===== src/rtl/ext_unit_pipe_if.sv =====
// Valid/ready bus between the beat source, the extension unit and the register-file write path.
interface ext_unit_pipe_if #(
  parameter int DATA_W = 32,
  parameter int AOFF_W = $clog2(DATA_W / 8)
);
  logic              in_valid;
  logic              in_ready;
  logic [2:0]        in_mode;
  logic [DATA_W-1:0] in_data;
  logic [AOFF_W-1:0] in_aoff;
  logic              out_valid;
  logic              out_ready;
  logic [DATA_W-1:0] out_data;
  logic              out_misalign;

  modport master (
    output in_valid, in_mode, in_data, in_aoff, out_ready,
    input  in_ready, out_valid, out_data, out_misalign
  );

  modport slave (
    input  in_valid, in_mode, in_data, in_aoff, out_ready,
    output in_ready, out_valid, out_data, out_misalign
  );
endinterface


===== src/rtl/ext_unit_pipe.sv =====
// Immediate / load-data extender behind a registered valid/ready stage with a one-entry skid buffer.
module ext_unit_pipe #(
  parameter int DATA_W = 32,
  parameter int IMM_W  = 16,
  parameter int AOFF_W = $clog2(DATA_W / 8)
) (
  input  logic           clk,
  input  logic           reset_n,
  input  logic           flush,
  ext_unit_pipe_if.slave bus
);

  if ((DATA_W % 16) != 0 || DATA_W < 32) begin : g_bad_data_w
    $error("ext_unit_pipe: DATA_W must be a multiple of 16 and at least 32");
  end
  if (IMM_W > 16 || IMM_W >= DATA_W) begin : g_bad_imm_w
    $error("ext_unit_pipe: IMM_W must be at most 16 and below DATA_W");
  end

  typedef enum logic [2:0] {
    M_ZIMM = 3'd0,
    M_SIMM = 3'd1,
    M_LUI  = 3'd2,
    M_LB   = 3'd3,
    M_LBU  = 3'd4,
    M_LH   = 3'd5,
    M_LHU  = 3'd6,
    M_PASS = 3'd7
  } mode_e;

  mode_e             mode;
  logic [IMM_W-1:0]  imm;
  logic [7:0]        lane_b;
  logic [15:0]       lane_h;
  logic [DATA_W-1:0] res_data;
  logic              res_mis;

  logic              main_valid, skid_valid;
  logic [DATA_W-1:0] main_data, skid_data;
  logic              main_mis, skid_mis;
  logic              accept, drain;

  assign mode   = mode_e'(bus.in_mode);
  assign imm    = bus.in_data[IMM_W-1:0];
  assign lane_b = bus.in_data[{bus.in_aoff, 3'b000} +: 8];
  // Halfword lane ignores aoff[0]; an odd offset is reported instead of realigned.
  assign lane_h = bus.in_data[{bus.in_aoff[AOFF_W-1:1], 4'b0000} +: 16];

  always_comb begin
    res_data = '0;
    res_mis  = 1'b0;
    case (mode)
      M_ZIMM: res_data = {{(DATA_W-IMM_W){1'b0}}, imm};
      M_SIMM: res_data = {{(DATA_W-IMM_W){imm[IMM_W-1]}}, imm};
      M_LUI:  res_data = {imm, {(DATA_W-IMM_W){1'b0}}};
      M_LB:   res_data = {{(DATA_W-8){lane_b[7]}}, lane_b};
      M_LBU:  res_data = {{(DATA_W-8){1'b0}}, lane_b};
      M_LH, M_LHU: begin
        if (bus.in_aoff[0]) begin
          res_mis = 1'b1;
        end else if (mode == M_LH) begin
          res_data = {{(DATA_W-16){lane_h[15]}}, lane_h};
        end else begin
          res_data = {{(DATA_W-16){1'b0}}, lane_h};
        end
      end
      M_PASS: res_data = bus.in_data;
      default: res_data = '0;
    endcase
  end

  assign accept = bus.in_valid & bus.in_ready;
  assign drain  = main_valid & bus.out_ready;

  always_ff @(posedge clk or negedge reset_n) begin
    if (!reset_n) begin
      main_valid <= 1'b0;
      main_data  <= '0;
      main_mis   <= 1'b0;
      skid_valid <= 1'b0;
      skid_data  <= '0;
      skid_mis   <= 1'b0;
    end else if (flush) begin
      main_valid <= 1'b0;
      main_data  <= '0;
      main_mis   <= 1'b0;
      skid_valid <= 1'b0;
      skid_data  <= '0;
      skid_mis   <= 1'b0;
    end else if (skid_valid) begin
      // in_ready is low here, so only the skid-to-main move can happen.
      if (drain) begin
        main_data  <= skid_data;
        main_mis   <= skid_mis;
        skid_valid <= 1'b0;
      end
    end else if (!main_valid || drain) begin
      main_valid <= accept;
      if (accept) begin
        main_data <= res_data;
        main_mis  <= res_mis;
      end
    end else if (accept) begin
      skid_valid <= 1'b1;
      skid_data  <= res_data;
      skid_mis   <= res_mis;
    end
  end

  assign bus.in_ready     = ~skid_valid;
  assign bus.out_valid    = main_valid;
  assign bus.out_data     = main_data;
  assign bus.out_misalign = main_mis;

endmodule


===== src/flat_wrapper.sv =====
// flat-port wrapper written by rule: the top's interface ports become plain ports
module ext_unit_pipe_flat 
#(
  parameter int DATA_W = 32,
  parameter int IMM_W  = 16,
  parameter int AOFF_W = $clog2(DATA_W / 8)
)
  (clk, reset_n, flush, bus_in_valid, bus_in_mode, bus_in_data, bus_in_aoff, bus_out_ready, bus_in_ready, bus_out_valid, bus_out_data, bus_out_misalign);
  ext_unit_pipe_if #(.DATA_W(DATA_W), .AOFF_W(AOFF_W)) bus_i ();
  input  logic clk;
  input  logic reset_n;
  input  logic flush;
  input wire logic [$bits(bus_i.in_valid)-1:0] bus_in_valid;
  input wire logic [$bits(bus_i.in_mode)-1:0] bus_in_mode;
  input wire logic [$bits(bus_i.in_data)-1:0] bus_in_data;
  input wire logic [$bits(bus_i.in_aoff)-1:0] bus_in_aoff;
  input wire logic [$bits(bus_i.out_ready)-1:0] bus_out_ready;
  output wire logic [$bits(bus_i.in_ready)-1:0] bus_in_ready;
  output wire logic [$bits(bus_i.out_valid)-1:0] bus_out_valid;
  output wire logic [$bits(bus_i.out_data)-1:0] bus_out_data;
  output wire logic [$bits(bus_i.out_misalign)-1:0] bus_out_misalign;
  assign bus_i.in_valid = bus_in_valid;
  assign bus_i.in_mode = bus_in_mode;
  assign bus_i.in_data = bus_in_data;
  assign bus_i.in_aoff = bus_in_aoff;
  assign bus_i.out_ready = bus_out_ready;
  assign bus_in_ready = bus_i.in_ready;
  assign bus_out_valid = bus_i.out_valid;
  assign bus_out_data = bus_i.out_data;
  assign bus_out_misalign = bus_i.out_misalign;
  ext_unit_pipe #(.DATA_W(DATA_W), .IMM_W(IMM_W), .AOFF_W(AOFF_W)) u_core (.clk(clk), .reset_n(reset_n), .flush(flush), .bus(bus_i));
endmodule

===== config.mk =====
export PLATFORM = asap7
export DESIGN_NAME = ext_unit_pipe_flat
export DESIGN_NICKNAME = d
export VERILOG_FILES = /design/src/rtl/ext_unit_pipe_if.sv /design/src/rtl/ext_unit_pipe.sv /design/src/flat_wrapper.sv
export SDC_FILE = /design/constraint.sdc
export NUM_CORES = 1
export LEC_CHECK = 0
export BUFFER_PORTS_ARGS = -buffer_cell BUFx4_ASAP7_75t_R
export CAP_MARGIN = 20
export CORE_ASPECT_RATIO = 0.5
export CORE_UTILIZATION = 52
export CORNER = TC
export CTS_CLUSTER_SIZE = 8
export DETAILED_ROUTE_END_ITERATION = 16
export PLACE_DENSITY = 0.74
export SLEW_MARGIN = 10
export SYNTH_ARGS = -nofsm -noshare
export SYNTH_HDL_FRONTEND = slang
export SYNTH_SLANG_ARGS = --single-unit
export TNS_END_PERCENT = 30

===== constraint.sdc =====
# times in ps, capacitances in fF
create_clock -name clk -period 279 [get_ports clk]
set_clock_uncertainty 10 [all_clocks]
set_input_delay 13.95 -clock clk [delete_from_list [all_inputs] [get_ports clk]]
set_output_delay 13.95 -clock clk [all_outputs]
set_load 0.5 [all_outputs]

# Yosys cells after proc, flatten, opt, wreduce, memory -nomap -nowiden
# Cells that the tools add are included.
[word_totals]
reg_bits = 68
in_bits = 42
out_inout_bits = 35
word_cells = 61
[classes]
n_mux = 29
n_eq_ne = 10
n_reduce_logical = 11
n_shift = 2
bitwise = 3
[op_table]
columns = ["op", "n"]
rows = [
  ["32-bit two-way mux", 10],
  ["32-bit case mux with 7 select lines", 1],
  ["32-bit by 6-bit indexed part select with 16-bit output", 1],
  ["32-bit by 6-bit indexed part select with 8-bit output", 1],
  ["1-bit two-way mux", 18],
  ["3-bit == test, second input constant", 4],
  ["3-bit by 2-bit == test with 1-bit output, second input constant", 2],
  ["3-bit AND reduction", 2],
  ["3-bit nonzero test", 2],
  ["2-bit inequality test, second input constant", 2],
  ["2-bit nonzero test", 2],
  ["3-bit by 1-bit == test with 1-bit output, second input constant", 1],
  ["3-bit zero test", 1],
  ["3-bit inequality test, second input constant", 1],
  ["1-bit AND", 2],
  ["2-bit AND reduction", 1],
  ["2-bit OR reduction", 1],
  ["1-bit zero test", 1],
  ["1-bit logical OR", 1],
  ["1-bit NOT", 1],
]

# Longest topological paths before layout
# Gate-level depths: netlist of the first run.
[depth]
word_depth = 8
depth_mapped = 8
ltp_nobuf = 5

# Worst setup path before layout of the first run
# OpenSTA, ideal clock, no wires.
[synth_timing]
kind = "reg2reg"
startpoint = "register u_core.skid_valid"
endpoint = "register u_core.main_data[21], in the netlist u_core.bus.out_data[21]"
period_less_slack_ps = 295.6
arrival_ps = 265.1
stages_incl_launch_ff = 7
setup_time_ps = 20.5
required_time_ps = 248.5
n_path_buf = 1
path_slack_ps = -16.6
cell_sequence = "DFFASRHQNx1 > INVx1 > OR2x2 > AND3x1 > AND2x2 > BUFx2 > AO221x2"
[synth_via]
elab_chain_len = 4
word_cells_on_any_way = 8
cone_classes = "eq/ne: 1; mux: 2; bitwise: 2; reduce/logical: 3"
[synth_lines]
columns = ["item", "line_no", "rtl"]
rows = [
  ["from (decl)", "ext_unit_pipe.sv:38", "logic main_valid, skid_valid;"],
  ["from (signal assigned)", "ext_unit_pipe.sv:80", "skid_valid <= 1'b0;"],
  ["from (signal assigned)", "ext_unit_pipe.sv:87", "skid_valid <= 1'b0;"],
  ["from (signal assigned)", "ext_unit_pipe.sv:95", "skid_valid <= 1'b0;"],
  ["1-bit NOT", "ext_unit_pipe.sv:110", "assign bus.in_ready = ~skid_valid;"],
  ["1-bit AND", "ext_unit_pipe.sv:72", "assign accept = bus.in_valid & bus.in_ready;"],
  ["3-bit nonzero test (no line)", "--", ""],
  ["3-bit AND reduction (no line)", "--", ""],
  ["to (signal assigned)", "ext_unit_pipe.sv:93", "main_data <= skid_data;"],
  ["to (signal assigned)", "ext_unit_pipe.sv:100", "main_data <= res_data;"],
  ["to (decl)", "ext_unit_pipe.sv:39", "logic [DATA_W-1:0] main_data, skid_data;"],
]
# Parallel ways exist; a longest one is shown, timed or not.
# A chain may end at the register's enable or synchronous reset.

# Worst setup path in the final report of the first run
[layout_timing]
startpoint = "register u_core.skid_valid"
endpoint = "register u_core.skid_data[24]"
[layout_via]
elab_chain_len = 4
word_cells_on_any_way = 5
cone_classes = "eq/ne: 1; bitwise: 2; reduce/logical: 2"
[layout_lines]
columns = ["item", "line_no", "rtl"]
rows = [
  ["1-bit NOT", "ext_unit_pipe.sv:110", ""],
  ["1-bit AND", "ext_unit_pipe.sv:72", ""],
  ["2-bit nonzero test (no line)", "--", ""],
  ["3-bit AND reduction (no line) *", "--", ""],
  ["to (signal assigned)", "ext_unit_pipe.sv:105", "skid_data <= res_data;"],
  ["to (decl)", "ext_unit_pipe.sv:39", ""],
]
# Every way passes the cells marked *; elsewhere a longest branch is shown, timed or not.

==> impl_metrics.xml, run 1 <==
<?xml version="1.0" encoding="UTF-8"?>
<metrics>
  <group name="power">
    <metric name="fin_total_pwr" unit="mW">0.559</metric>
    <metric name="leakage_power" unit="nW">59.3</metric>
    <metric name="vdd.ir_drop.worst" unit="V">0.00283</metric>
    <metric name="power_density" unit="mW/mm^2">7370</metric>
  </group>
  <group name="floorplanning">
    <metric name="die_height" unit="um">9.66</metric>
    <metric name="core.rowCount" unit="">28</metric>
    <metric name="design.die.area" unit="sq um">167</metric>
    <metric name="core" unit="sq um">116</metric>
    <metric name="floorplan.io_pins" unit="">77</metric>
    <metric name="starting_density_of_the_core" unit="">0.528</metric>
    <metric name="die_width" unit="um">17.3</metric>
  </group>
  <group name="timing">
    <metric name="setup-violations-final" unit="">0</metric>
    <metric name="final_hold_viol_count" unit="">0</metric>
    <metric name="fin_tns_setup" unit="ps">0</metric>
    <metric name="fmaxAchievable" unit="GHz">3.66</metric>
    <metric name="min_period" unit="ps">273</metric>
    <metric name="worst_slew_pin_slew" unit="ps">164</metric>
    <metric name="grt_setup_unrepaired" unit="">false</metric>
    <metric name="slew_headroom" unit="">0.488</metric>
    <metric name="period_share" unit="">0.979</metric>
    <metric name="finalMaxSlewViolations" unit="">0</metric>
  </group>
  <group name="synthesis">
    <metric name="synth_comb_area_leader" unit="">compound AO/OA/AOI/OAI gates</metric>
    <metric name="yosysSeqAreaShare" unit="">0.422</metric>
    <metric name="synth-compound-area-share" unit="">0.263</metric>
    <metric name="synthXorXnorAreaFrac" unit="">0.00263</metric>
    <metric name="postSynthCellCount" unit="">451</metric>
    <metric name="post_syn_area" unit="sq um">61.0</metric>
    <metric name="synth_adder_area_share" unit="">0</metric>
    <metric name="synth_cell_types" unit="">35</metric>
    <metric name="synth_area_per_cell" unit="sq um">0.135</metric>
    <metric name="dominantRegCellSynth" unit="">DFFASRHQNx1</metric>
    <metric name="synthDominantCellAreaShare" unit="">0.422</metric>
    <metric name="yosysWarningCount" unit="">1</metric>
    <metric name="yosysTopAreaCell" unit="">DFFASRHQNx1</metric>
    <metric name="synth_simple_gate_area_share" unit="">0.204</metric>
    <metric name="ys_top_cells_by_area" unit="">DFFASRHQNx1, AO21x1, AO221x1, AND4x1, AND2x2</metric>
    <metric name="async_reset_ff_frac" unit="">1.00</metric>
    <metric name="synth.ff_latch_count" unit="">68</metric>
  </group>
  <group name="cts">
    <metric name="cts_htree_levels" unit="">3</metric>
    <metric name="tritoncts" unit="">built</metric>
    <metric name="worst_setup_hold_path_clk_slew" unit="ps">23</metric>
    <metric name="tritoncts_buffer_count" unit="">9</metric>
    <metric name="cts.path.max_buffers" unit="">2</metric>
    <metric name="cts.hold.buffers_added" unit="">24</metric>
    <metric name="cts.root.buffer_cell" unit="">BUFx4</metric>
    <metric name="clock_latency_late_sink" unit="ps">63</metric>
    <metric name="cts_setup_buffers" unit="">0</metric>
    <metric name="clock-sinks" unit="">68</metric>
  </group>
  <group name="drt">
    <metric name="via_count" unit="">5195</metric>
    <metric name="routed_wl" unit="um">1450</metric>
    <metric name="drt_pass1_iterations" unit="">4</metric>
    <metric name="drc_errors" unit="">0</metric>
    <metric name="antenna_violating_nets_post_route" unit="">0</metric>
    <metric name="first_iter_violations" unit="">124</metric>
    <metric name="drt-m2-wl" unit="um">505</metric>
    <metric name="highest-signal-layer" unit="">M5</metric>
    <metric name="viasPerCell" unit="">7.74</metric>
    <metric name="routed_m3_length" unit="um">689</metric>
    <metric name="wl_m4" unit="um">201</metric>
    <metric name="wire_per_inst" unit="um">2.16</metric>
  </group>
  <group name="finish">
    <metric name="post_synthesis_to_final_layout_area_growth" unit="%">24.3</metric>
    <metric name="final_net_count" unit="">652</metric>
    <metric name="final_area" unit="sq um">75.8</metric>
    <metric name="layout-drive-gt1-share" unit="">0.338</metric>
    <metric name="layoutNonFillerInstCount" unit="">671</metric>
    <metric name="final_core_util" unit="">0.656</metric>
    <metric name="antenna-diode-count" unit="">0</metric>
  </group>
  <group name="critical_path">
    <metric name="crit_arrival" unit="ps">309</metric>
    <metric name="worst_setup_path_end_kind" unit="">flop</metric>
    <metric name="path_max_fanout" unit="">27</metric>
    <metric name="timing.critical_path.from" unit="">u_core.skid_valid</metric>
    <metric name="reg2reg_from" unit="">u_core.skid_valid</metric>
    <metric name="crit_path_start_kind" unit="">flop</metric>
    <metric name="worst_ep_required_time" unit="ps">315</metric>
    <metric name="worstSetupPathType" unit="">reg2reg</metric>
  </group>
  <group name="worst_hold_path">
    <metric name="hold_path.class" unit="">in2reg</metric>
    <metric name="worst_hold_startpoint" unit="">bus_in_mode[2]</metric>
  </group>
  <group name="global_routing">
    <metric name="wire_length_of_the_first_global_routing_pass" unit="um">2250</metric>
    <metric name="grt_overflow" unit="">0</metric>
    <metric name="grt_start_max_net_pins" unit="">69</metric>
    <metric name="gr_usage_total" unit="">0.107</metric>
    <metric name="number_of_global_route_vias_before_repair" unit="">4634</metric>
  </group>
  <group name="run">
    <metric name="maxCapViolations" unit="">0</metric>
  </group>
  <group name="placed_design">
    <metric name="place.gp.congestion" unit="">0.574</metric>
    <metric name="numPortBuffers" unit="">76</metric>
    <metric name="place_hpwl" unit="um">998</metric>
    <metric name="dp_cells" unit="">627</metric>
    <metric name="place_area" unit="sq um">72.0</metric>
  </group>
  <group name="outcome">
    <metric name="status" unit="">finished, final reports clean</metric>
  </group>
</metrics>
-- synthesized netlist by cell type (3+ instances only) --
cell type	n
AND2x2	36
AND3x1	35
AND4x1	32
AO21x1	50
AO221x1	29
AO221x2	10
AO222x2	7
AO22x1	16
AO32x1	5
AOI21x1	5
BUFx2	30
BUFx3	6
DFFASRHQNx1	68
INVx1	72
NAND2x1	4
NOR2x1	3
OR3x1	18
-- per-layer routing --
layer,vias to the layer above,track usage
M4,69,0.0343
M3,452,0.209
M7,-,0
M1,1881,-
M5,0,0.0290
M2,2793,0.252
M6,0,0
-- logic make-up after synthesis --
| group | after synthesis |
|---|---|
| XOR/XNOR | 1 |
| buffers and inverters | 114 |
| AND/OR/NAND/NOR | 135 |
| flip-flops | 68 |
| other | 1 |
| AO/OA/AOI/OAI | 132 |
-- state kept, by name, summed over array words and instances, names as in the netlist --
signal                   flops
u_core.skid_valid            1
u_core.bus.out_valid         1
u_core.skid_data            32
u_core.bus.out_misalign      1
u_core.skid_mis              1
u_core.bus.out_data         32
-- final timing paths --
path,endpoint,slack (ps),cells past startpoint
min in group asynchronous,u_core.bus.out_data[14],9,5
worst min-delay path,u_core.skid_mis,3,3
max in group asynchronous,u_core.bus.out_data[6],190,5
worst min register to register,u_core.bus.out_misalign,60,2
worst max-delay path,u_core.skid_data[24],6,6
worst max register to register,u_core.skid_data[24],6,6
-- power breakdown --
| part | total, mW | switching [mW] | internal [mW] |
|---|---|---|---|
| Combinational | 0.169 | 0.0876 | 0.0809 |
| Sequential | 0.188 | 0.00374 | 0.184 |
| Clock | 0.203 | 0.110 | 0.0930 |
-- cell type report --
cell class / count / area, sq um
tap: 56 / 1.63
clock buffer: 11 / 1.30
timing repair buffer: 121 / 11.7
fill: 653 / 39.7
tie: 68 / 2.97
clock inverter: 5 / 0.408
inverter: 74 / 3.31
sequential: 68 / 25.8
multi-input combinational: 268 / 28.7
-- cells in the final DEF (no fill, tap or decap), types with 7 or more instances in the layout --
master,instances
TIEHIx1,68
AO221x1,29
AO222x2,7
BUFx3,11
AO22x1,16
OR3x1,18
BUFx4,85
DFFASRHQNx1,68
AND2x2,36
INVx1,70
AND4x1,32
AND3x1,35
BUFx2,27
AO21x1,49
AO221x2,10
-- worst max-delay path, stage by stage (launching register included) --
cell and delay, ps:
DFFASRHQNx1 69, BUFx3 30, NAND2x1 14, OR3x1 37, NOR2x1 24, BUFx6f 32
AO21x1 26
-- through the flow --
step	setup WS [ps]	hold WS [ps]
2_1_floorplan	2.37	-17.2
3_3_place_gp	16.5	26.1
3_5_place_dp	15.6	27.0
4_1_cts	11.8	0.198
5_1_grt	0.144	1.05
6_report	5.85	3.40
Note: power is estimated with default switching activity, not from simulation.
==> inputs of run 2 (changes only) <==
--- a/config.mk
+++ b/config.mk
@@ -8,11 +8,11 @@
 export BUFFER_PORTS_ARGS = -buffer_cell BUFx4_ASAP7_75t_R
 export CAP_MARGIN = 20
 export CORE_ASPECT_RATIO = 0.5
-export CORE_UTILIZATION = 52
+export CORE_UTILIZATION = 43
 export CORNER = TC
 export CTS_CLUSTER_SIZE = 8
 export DETAILED_ROUTE_END_ITERATION = 16
-export PLACE_DENSITY = 0.74
+export PLACE_DENSITY = 0.63
 export SLEW_MARGIN = 10
 export SYNTH_ARGS = -nofsm -noshare
 export SYNTH_HDL_FRONTEND = slang
==> run 2 against run 1 <==
Against the previous run: final cell count increased by 1.3%; sequential power about the same; worst setup slack improved by 3.0 ps; register-to-register slack improved by 3 ps; combinational power increased by 4%; clock power decreased by 2%; critical path depth unchanged; routed wire length increased by 9.9%; sequential share of layout area decreased by 0.33 points; total power increased by 0.43%; die area increased by 17%; largest cell class unchanged.
==> impl_metrics.xml, run 2 (same netlist as run 1, synthesis figures left out) <==
<?xml version="1.0" encoding="UTF-8"?>
<metrics>
  <group name="cts">
    <metric name="cts_htree_levels" unit="">3</metric>
    <metric name="cts.root.buffer_cell" unit="">BUFx4</metric>
    <metric name="clock-sinks" unit="">68</metric>
    <metric name="clock_latency_late_sink" unit="ps">63</metric>
    <metric name="worst_setup_hold_path_clk_slew" unit="ps">23</metric>
    <metric name="cts.path.max_buffers" unit="">2</metric>
    <metric name="tritoncts_buffer_count" unit="">9</metric>
    <metric name="tritoncts" unit="">built</metric>
  </group>
  <group name="floorplanning">
    <metric name="core" unit="sq um">136</metric>
    <metric name="core.rowCount" unit="">30</metric>
    <metric name="design.die.area" unit="sq um">196</metric>
    <metric name="floorplan.io_pins" unit="">77</metric>
    <metric name="starting_density_of_the_core" unit="">0.449</metric>
    <metric name="die_width" unit="um">18.8</metric>
    <metric name="die_height" unit="um">10.4</metric>
  </group>
  <group name="timing">
    <metric name="grt_setup_unrepaired" unit="">false</metric>
    <metric name="finalMaxSlewViolations" unit="">0</metric>
    <metric name="fin_tns_setup" unit="ps">0</metric>
    <metric name="period_share" unit="">0.968</metric>
    <metric name="min_period" unit="ps">270</metric>
    <metric name="setup-violations-final" unit="">0</metric>
    <metric name="worst_slew_pin_slew" unit="ps">144</metric>
    <metric name="slew_headroom" unit="">0.551</metric>
    <metric name="final_hold_viol_count" unit="">0</metric>
    <metric name="fmaxAchievable" unit="GHz">3.70</metric>
  </group>
  <group name="drt">
    <metric name="antenna_violating_nets_post_route" unit="">0</metric>
    <metric name="drt_pass1_iterations" unit="">4</metric>
    <metric name="viasPerCell" unit="">7.69</metric>
    <metric name="first_iter_violations" unit="">136</metric>
    <metric name="routed_wl" unit="um">1590</metric>
    <metric name="via_count" unit="">5227</metric>
    <metric name="wire_per_inst" unit="um">2.34</metric>
    <metric name="drc_errors" unit="">0</metric>
  </group>
  <group name="global_routing">
    <metric name="grt_most_used_layer" unit="">M2</metric>
    <metric name="grt.m3_usage" unit="">0.189</metric>
    <metric name="grt_start_max_net_pins" unit="">69</metric>
    <metric name="gr_usage_total" unit="">0.0998</metric>
    <metric name="grt_overflow" unit="">0</metric>
    <metric name="grt.m2_usage" unit="">0.242</metric>
    <metric name="number_of_global_route_vias_before_repair" unit="">4790</metric>
    <metric name="grt_use_m4" unit="">0.0287</metric>
    <metric name="wire_length_of_the_first_global_routing_pass" unit="um">2480</metric>
  </group>
  <group name="critical_path">
    <metric name="reg2reg_from" unit="">u_core.skid_valid</metric>
    <metric name="worst_ep_required_time" unit="ps">315</metric>
    <metric name="worst_setup_path_end_kind" unit="">flop</metric>
    <metric name="worstSetupPathType" unit="">reg2reg</metric>
    <metric name="path_max_fanout" unit="">29</metric>
    <metric name="reg2reg_setup_slack" unit="ps">9</metric>
    <metric name="crit_path_start_kind" unit="">flop</metric>
    <metric name="crit_arrival" unit="ps">306</metric>
    <metric name="timing.critical_path.from" unit="">u_core.skid_valid</metric>
  </group>
  <group name="finish">
    <metric name="final_net_count" unit="">657</metric>
    <metric name="layout-drive-gt1-share" unit="">0.344</metric>
    <metric name="antenna-diode-count" unit="">0</metric>
    <metric name="post_synthesis_to_final_layout_area_growth" unit="%">25.5</metric>
    <metric name="mostFrequentLayoutCell" unit="">BUFx4</metric>
    <metric name="commonest_cells_after_routing_fill_and_taps_aside" unit="">BUFx4, INVx1, DFFASRHQNx1, TIEHIx1, AO21x1</metric>
  </group>
  <group name="power">
    <metric name="fin_total_pwr" unit="mW">0.562</metric>
    <metric name="vdd.ir_drop.worst" unit="V">0.00213</metric>
    <metric name="power_density" unit="mW/mm^2">7330</metric>
    <metric name="leakage_power" unit="nW">60.6</metric>
  </group>
  <group name="worst_hold_path">
    <metric name="worst_hold_startpoint" unit="">bus_in_mode[2]</metric>
    <metric name="hold_path.class" unit="">in2reg</metric>
  </group>
  <group name="outcome">
    <metric name="status" unit="">finished, final reports clean</metric>
  </group>
  <group name="placed_design">
    <metric name="place.gp.congestion" unit="">0.554</metric>
    <metric name="place_hpwl" unit="um">1080</metric>
    <metric name="numPortBuffers" unit="">76</metric>
  </group>
  <group name="run">
    <metric name="maxCapViolations" unit="">0</metric>
  </group>
</metrics>
[run 2: report_power, final]
group          internal [mW]  switching (mW)  total [mW]
clock network         0.0850           0.114       0.199
registers              0.184         0.00388       0.188
logic                 0.0843          0.0908       0.175
total                  0.353           0.209       0.562
[run 2: final timing paths]
kind,to,depth (start not counted)
max in group asynchronous,u_core.skid_data[10],5
min in group asynchronous,u_core.bus.out_data[15],5
min,u_core.skid_mis,3
max reg2reg,u_core.skid_data[12],6
min reg2reg,u_core.bus.out_data[15],2
max,u_core.skid_data[12],6
[run 2: timing repair]
| action | 4_1_cts | 5_1_grt |
|---|---|---|
| setup buffers | 0 | 1 |
| endpoints found under the setup margin | 0 | 35 |
| endpoints found under the hold margin | 96 | 0 |
| hold buffers | 27 | 0 |
[run 2: worst max-delay path: stages, from the launching register on]
cell	delay, ps
DFFASRHQNx1	73
BUFx3	28
NAND2x1	13
OR3x1	40
NOR2x1	23
BUFx10	34
AO21x1	23
[run 2: per-layer routing]
layer  wire, um  up-vias  part of all wire
M1            -     1891                 -
M2          607     2838              0.38
M3          736      436              0.46
M4          188       62              0.12
M5           60        0             0.038
M6            0        0                 0
M7            0        -                 0
[run 2: cell type report]
| cell class | instances | area [sq um] |
|---|---|---|
| fill | 783 | 59.4 |
| multi-input combinational | 268 | 28.8 |
| sequential | 68 | 25.8 |
| timing repair buffer | 126 | 12.4 |
| inverter | 74 | 3.31 |
| tie | 68 | 2.97 |
| tap | 60 | 1.75 |
| clock buffer | 11 | 1.20 |
| clock inverter | 5 | 0.423 |
[run 2: metrics by stage]
step	setup WS (ps)	hold slack, ps	utilization	area [sq um]	instances
floorplan	2.37	-17.2	-	64.0	518
global placement	13.7	28.7	0.534	72.7	636
detailed placement	8.56	28.1	0.534	72.7	636
CTS	5.25	2.06	0.561	76.4	679
global route	0.872	0.624	0.563	76.6	680
finish	8.81	3.81	0.563	76.6	680
==> inputs of run 3 (changes only) <==
--- a/config.mk
+++ b/config.mk
@@ -8,11 +8,12 @@
 export BUFFER_PORTS_ARGS = -buffer_cell BUFx4_ASAP7_75t_R
 export CAP_MARGIN = 20
 export CORE_ASPECT_RATIO = 0.5
+export CORE_MARGIN = 1.5
 export CORE_UTILIZATION = 43
 export CORNER = TC
 export CTS_CLUSTER_SIZE = 8
 export DETAILED_ROUTE_END_ITERATION = 16
-export PLACE_DENSITY = 0.63
+export PLACE_DENSITY = 0.71
 export SLEW_MARGIN = 10
 export SYNTH_ARGS = -nofsm -noshare
 export SYNTH_HDL_FRONTEND = slang
==> run 3 against run 2 <==
Against the previous run: worst hold slack got worse by 0.89 ps; worst setup slack got worse by 2.6 ps; flip-flop and latch count unchanged; cell area about the same; critical path depth unchanged; final cell count decreased by 0.15%; total power decreased by 0.85%; core utilization about the same; global-route usage decreased by 1.6 points; non-clock buffer count decreased by 1; clock power decreased by 2%; sequential power about the same.
==> impl_metrics.xml, run 3 (same netlist as run 1, synthesis figures left out) <==
<?xml version="1.0" encoding="UTF-8"?>
<metrics>
  <group name="outcome">
    <metric name="status" unit="">finished, final reports clean</metric>
  </group>
  <group name="finish">
    <metric name="antenna-diode-count" unit="">0</metric>
    <metric name="commonest_cells_after_routing_fill_and_taps_aside" unit="">BUFx4, INVx1, DFFASRHQNx1, TIEHIx1, AO21x1</metric>
    <metric name="layout-drive-gt1-share" unit="">0.342</metric>
    <metric name="post_synthesis_to_final_layout_area_growth" unit="%">25.4</metric>
    <metric name="final_net_count" unit="">656</metric>
    <metric name="mostFrequentLayoutCell" unit="">BUFx4</metric>
    <metric name="n_fill_cell" unit="">741</metric>
  </group>
  <group name="floorplanning">
    <metric name="design.die.area" unit="sq um">227</metric>
    <metric name="die_width" unit="um">19.8</metric>
    <metric name="starting_density_of_the_core" unit="">0.449</metric>
    <metric name="floorplan.io_pins" unit="">77</metric>
    <metric name="die_height" unit="um">11.4</metric>
    <metric name="core" unit="sq um">136</metric>
    <metric name="core.rowCount" unit="">30</metric>
  </group>
  <group name="global_routing">
    <metric name="grt_most_used_layer" unit="">M2</metric>
    <metric name="grt.m2_usage" unit="">0.192</metric>
    <metric name="grt_use_m4" unit="">0.0283</metric>
    <metric name="number_of_global_route_vias_before_repair" unit="">4687</metric>
    <metric name="grt_overflow" unit="">0</metric>
    <metric name="wire_length_of_the_first_global_routing_pass" unit="um">2440</metric>
    <metric name="grt_start_max_net_pins" unit="">69</metric>
    <metric name="grt.m3_usage" unit="">0.162</metric>
    <metric name="gr_usage_total" unit="">0.0834</metric>
  </group>
  <group name="cts">
    <metric name="clock_latency_late_sink" unit="ps">63</metric>
    <metric name="cts_htree_levels" unit="">3</metric>
    <metric name="cts.root.buffer_cell" unit="">BUFx4</metric>
    <metric name="clock-sinks" unit="">68</metric>
    <metric name="cts.path.max_buffers" unit="">2</metric>
    <metric name="tritoncts_buffer_count" unit="">9</metric>
    <metric name="tritoncts" unit="">built</metric>
    <metric name="worst_setup_hold_path_clk_slew" unit="ps">24</metric>
  </group>
  <group name="drt">
    <metric name="viasPerCell" unit="">7.71</metric>
    <metric name="antenna_violating_nets_post_route" unit="">0</metric>
    <metric name="via_count" unit="">5236</metric>
    <metric name="drt_pass1_iterations" unit="">4</metric>
    <metric name="first_iter_violations" unit="">168</metric>
    <metric name="wire_per_inst" unit="um">2.30</metric>
    <metric name="drc_errors" unit="">0</metric>
    <metric name="routed_wl" unit="um">1560</metric>
  </group>
  <group name="power">
    <metric name="leakage_power" unit="nW">60.4</metric>
    <metric name="power_density" unit="mW/mm^2">7280</metric>
    <metric name="vdd.ir_drop.worst" unit="V">0.00247</metric>
    <metric name="fin_total_pwr" unit="mW">0.557</metric>
  </group>
  <group name="timing">
    <metric name="setup-violations-final" unit="">0</metric>
    <metric name="final.hold.worst_slack" unit="ps">2.92</metric>
    <metric name="fmaxAchievable" unit="GHz">3.67</metric>
    <metric name="worst_slew_pin_slew" unit="ps">130</metric>
    <metric name="period_share" unit="">0.978</metric>
    <metric name="grt_setup_unrepaired" unit="">false</metric>
    <metric name="finalMaxSlewViolations" unit="">0</metric>
    <metric name="min_period" unit="ps">273</metric>
    <metric name="fin_tns_setup" unit="ps">0</metric>
    <metric name="final_hold_viol_count" unit="">0</metric>
    <metric name="slew_headroom" unit="">0.595</metric>
  </group>
  <group name="critical_path">
    <metric name="worst_ep_required_time" unit="ps">316</metric>
    <metric name="crit_arrival" unit="ps">309</metric>
    <metric name="crit_path_start_kind" unit="">flop</metric>
    <metric name="worstSetupPathType" unit="">reg2reg</metric>
    <metric name="worst_setup_path_end_kind" unit="">flop</metric>
    <metric name="path_max_fanout" unit="">15</metric>
  </group>
  <group name="worst_hold_path">
    <metric name="hold_path.class" unit="">in2reg</metric>
  </group>
  <group name="placed_design">
    <metric name="numPortBuffers" unit="">76</metric>
    <metric name="place_hpwl" unit="um">1090</metric>
    <metric name="place.gp.congestion" unit="">0.573</metric>
  </group>
  <group name="run">
    <metric name="maxCapViolations" unit="">0</metric>
  </group>
</metrics>
run 3: cell count changes in the layout (fill, tap and decap cells not counted), sizes merged:
cell	delta
BUF	-1
run 3: power breakdown:
part | internal [mW] | switching (mW) | total (mW) | leakage, nW
logic | 0.0845 | 0.0892 | 0.174 | 48.6
registers | 0.184 | 0.00395 | 0.188 | 9.80
clock network | 0.0848 | 0.111 | 0.195 | 1.94
run 3: layer usage:
metal	wire length, um	share of wire	vias up
M7	0	0	-
M6	0	0	0
M5	68	0.044	0
M1	-	-	1889
M2	566	0.36	2815
M4	195	0.12	68
M3	733	0.47	464
run 3: final cells by class:
class,count,area [sq um],area share
clock buffer,11,1.20,0.0156
tap,60,1.75,0.0229
clock inverter,5,0.423,0.00552
timing repair buffer,125,12.4,0.162
tie,68,2.97,0.0389
inverter,74,3.31,0.0432
sequential,68,25.8,0.337
multi-input combinational,268,28.7,0.375
run 3: what timing repair did:
action                                 4_1_cts  5_1_grt
gates cloned                                 0        0
setup endpoints to repair                   29       30
endpoints found under the hold margin       95        0
setup buffers                                2        1
hold buffers                                26        0
run 3: per-stage QoR:
step,cell area [sq um],util,setup slack (ps),cells
6_report,76.5,0.563,6.23,679
5_1_grt,76.5,0.563,0.771,679
4_1_cts,76.5,0.562,3.50,678
3_5_place_dp,72.7,0.534,-0.0959,634
3_3_place_gp,72.7,0.534,8.80,634
2_1_floorplan,64.0,-,2.37,518
run 3: critical path: stages, from the launching register on:
cell	delay, ps
DFFASRHQNx1	71
INVx1	22
AO21x2	30
AND3x1	31
AND2x2	29
BUFx6f	24
AO221x2	32
run 3: final timing paths:
path                                              start                       to  slack, ps  depth (start not counted)
worst max-delay path               u_core.bus.out_valid  u_core.bus.out_data[26]          6                          6
worst min-delay path                     bus_in_mode[2]          u_core.skid_mis          3                          3
worst max register to register     u_core.bus.out_valid  u_core.bus.out_data[26]          6                          6
worst min register to register  u_core.bus.out_misalign  u_core.bus.out_misalign         59                          2
max in group asynchronous                       reset_n  u_core.bus.out_data[22]        200                          5
min in group asynchronous                       reset_n     u_core.bus.out_valid         11                          5
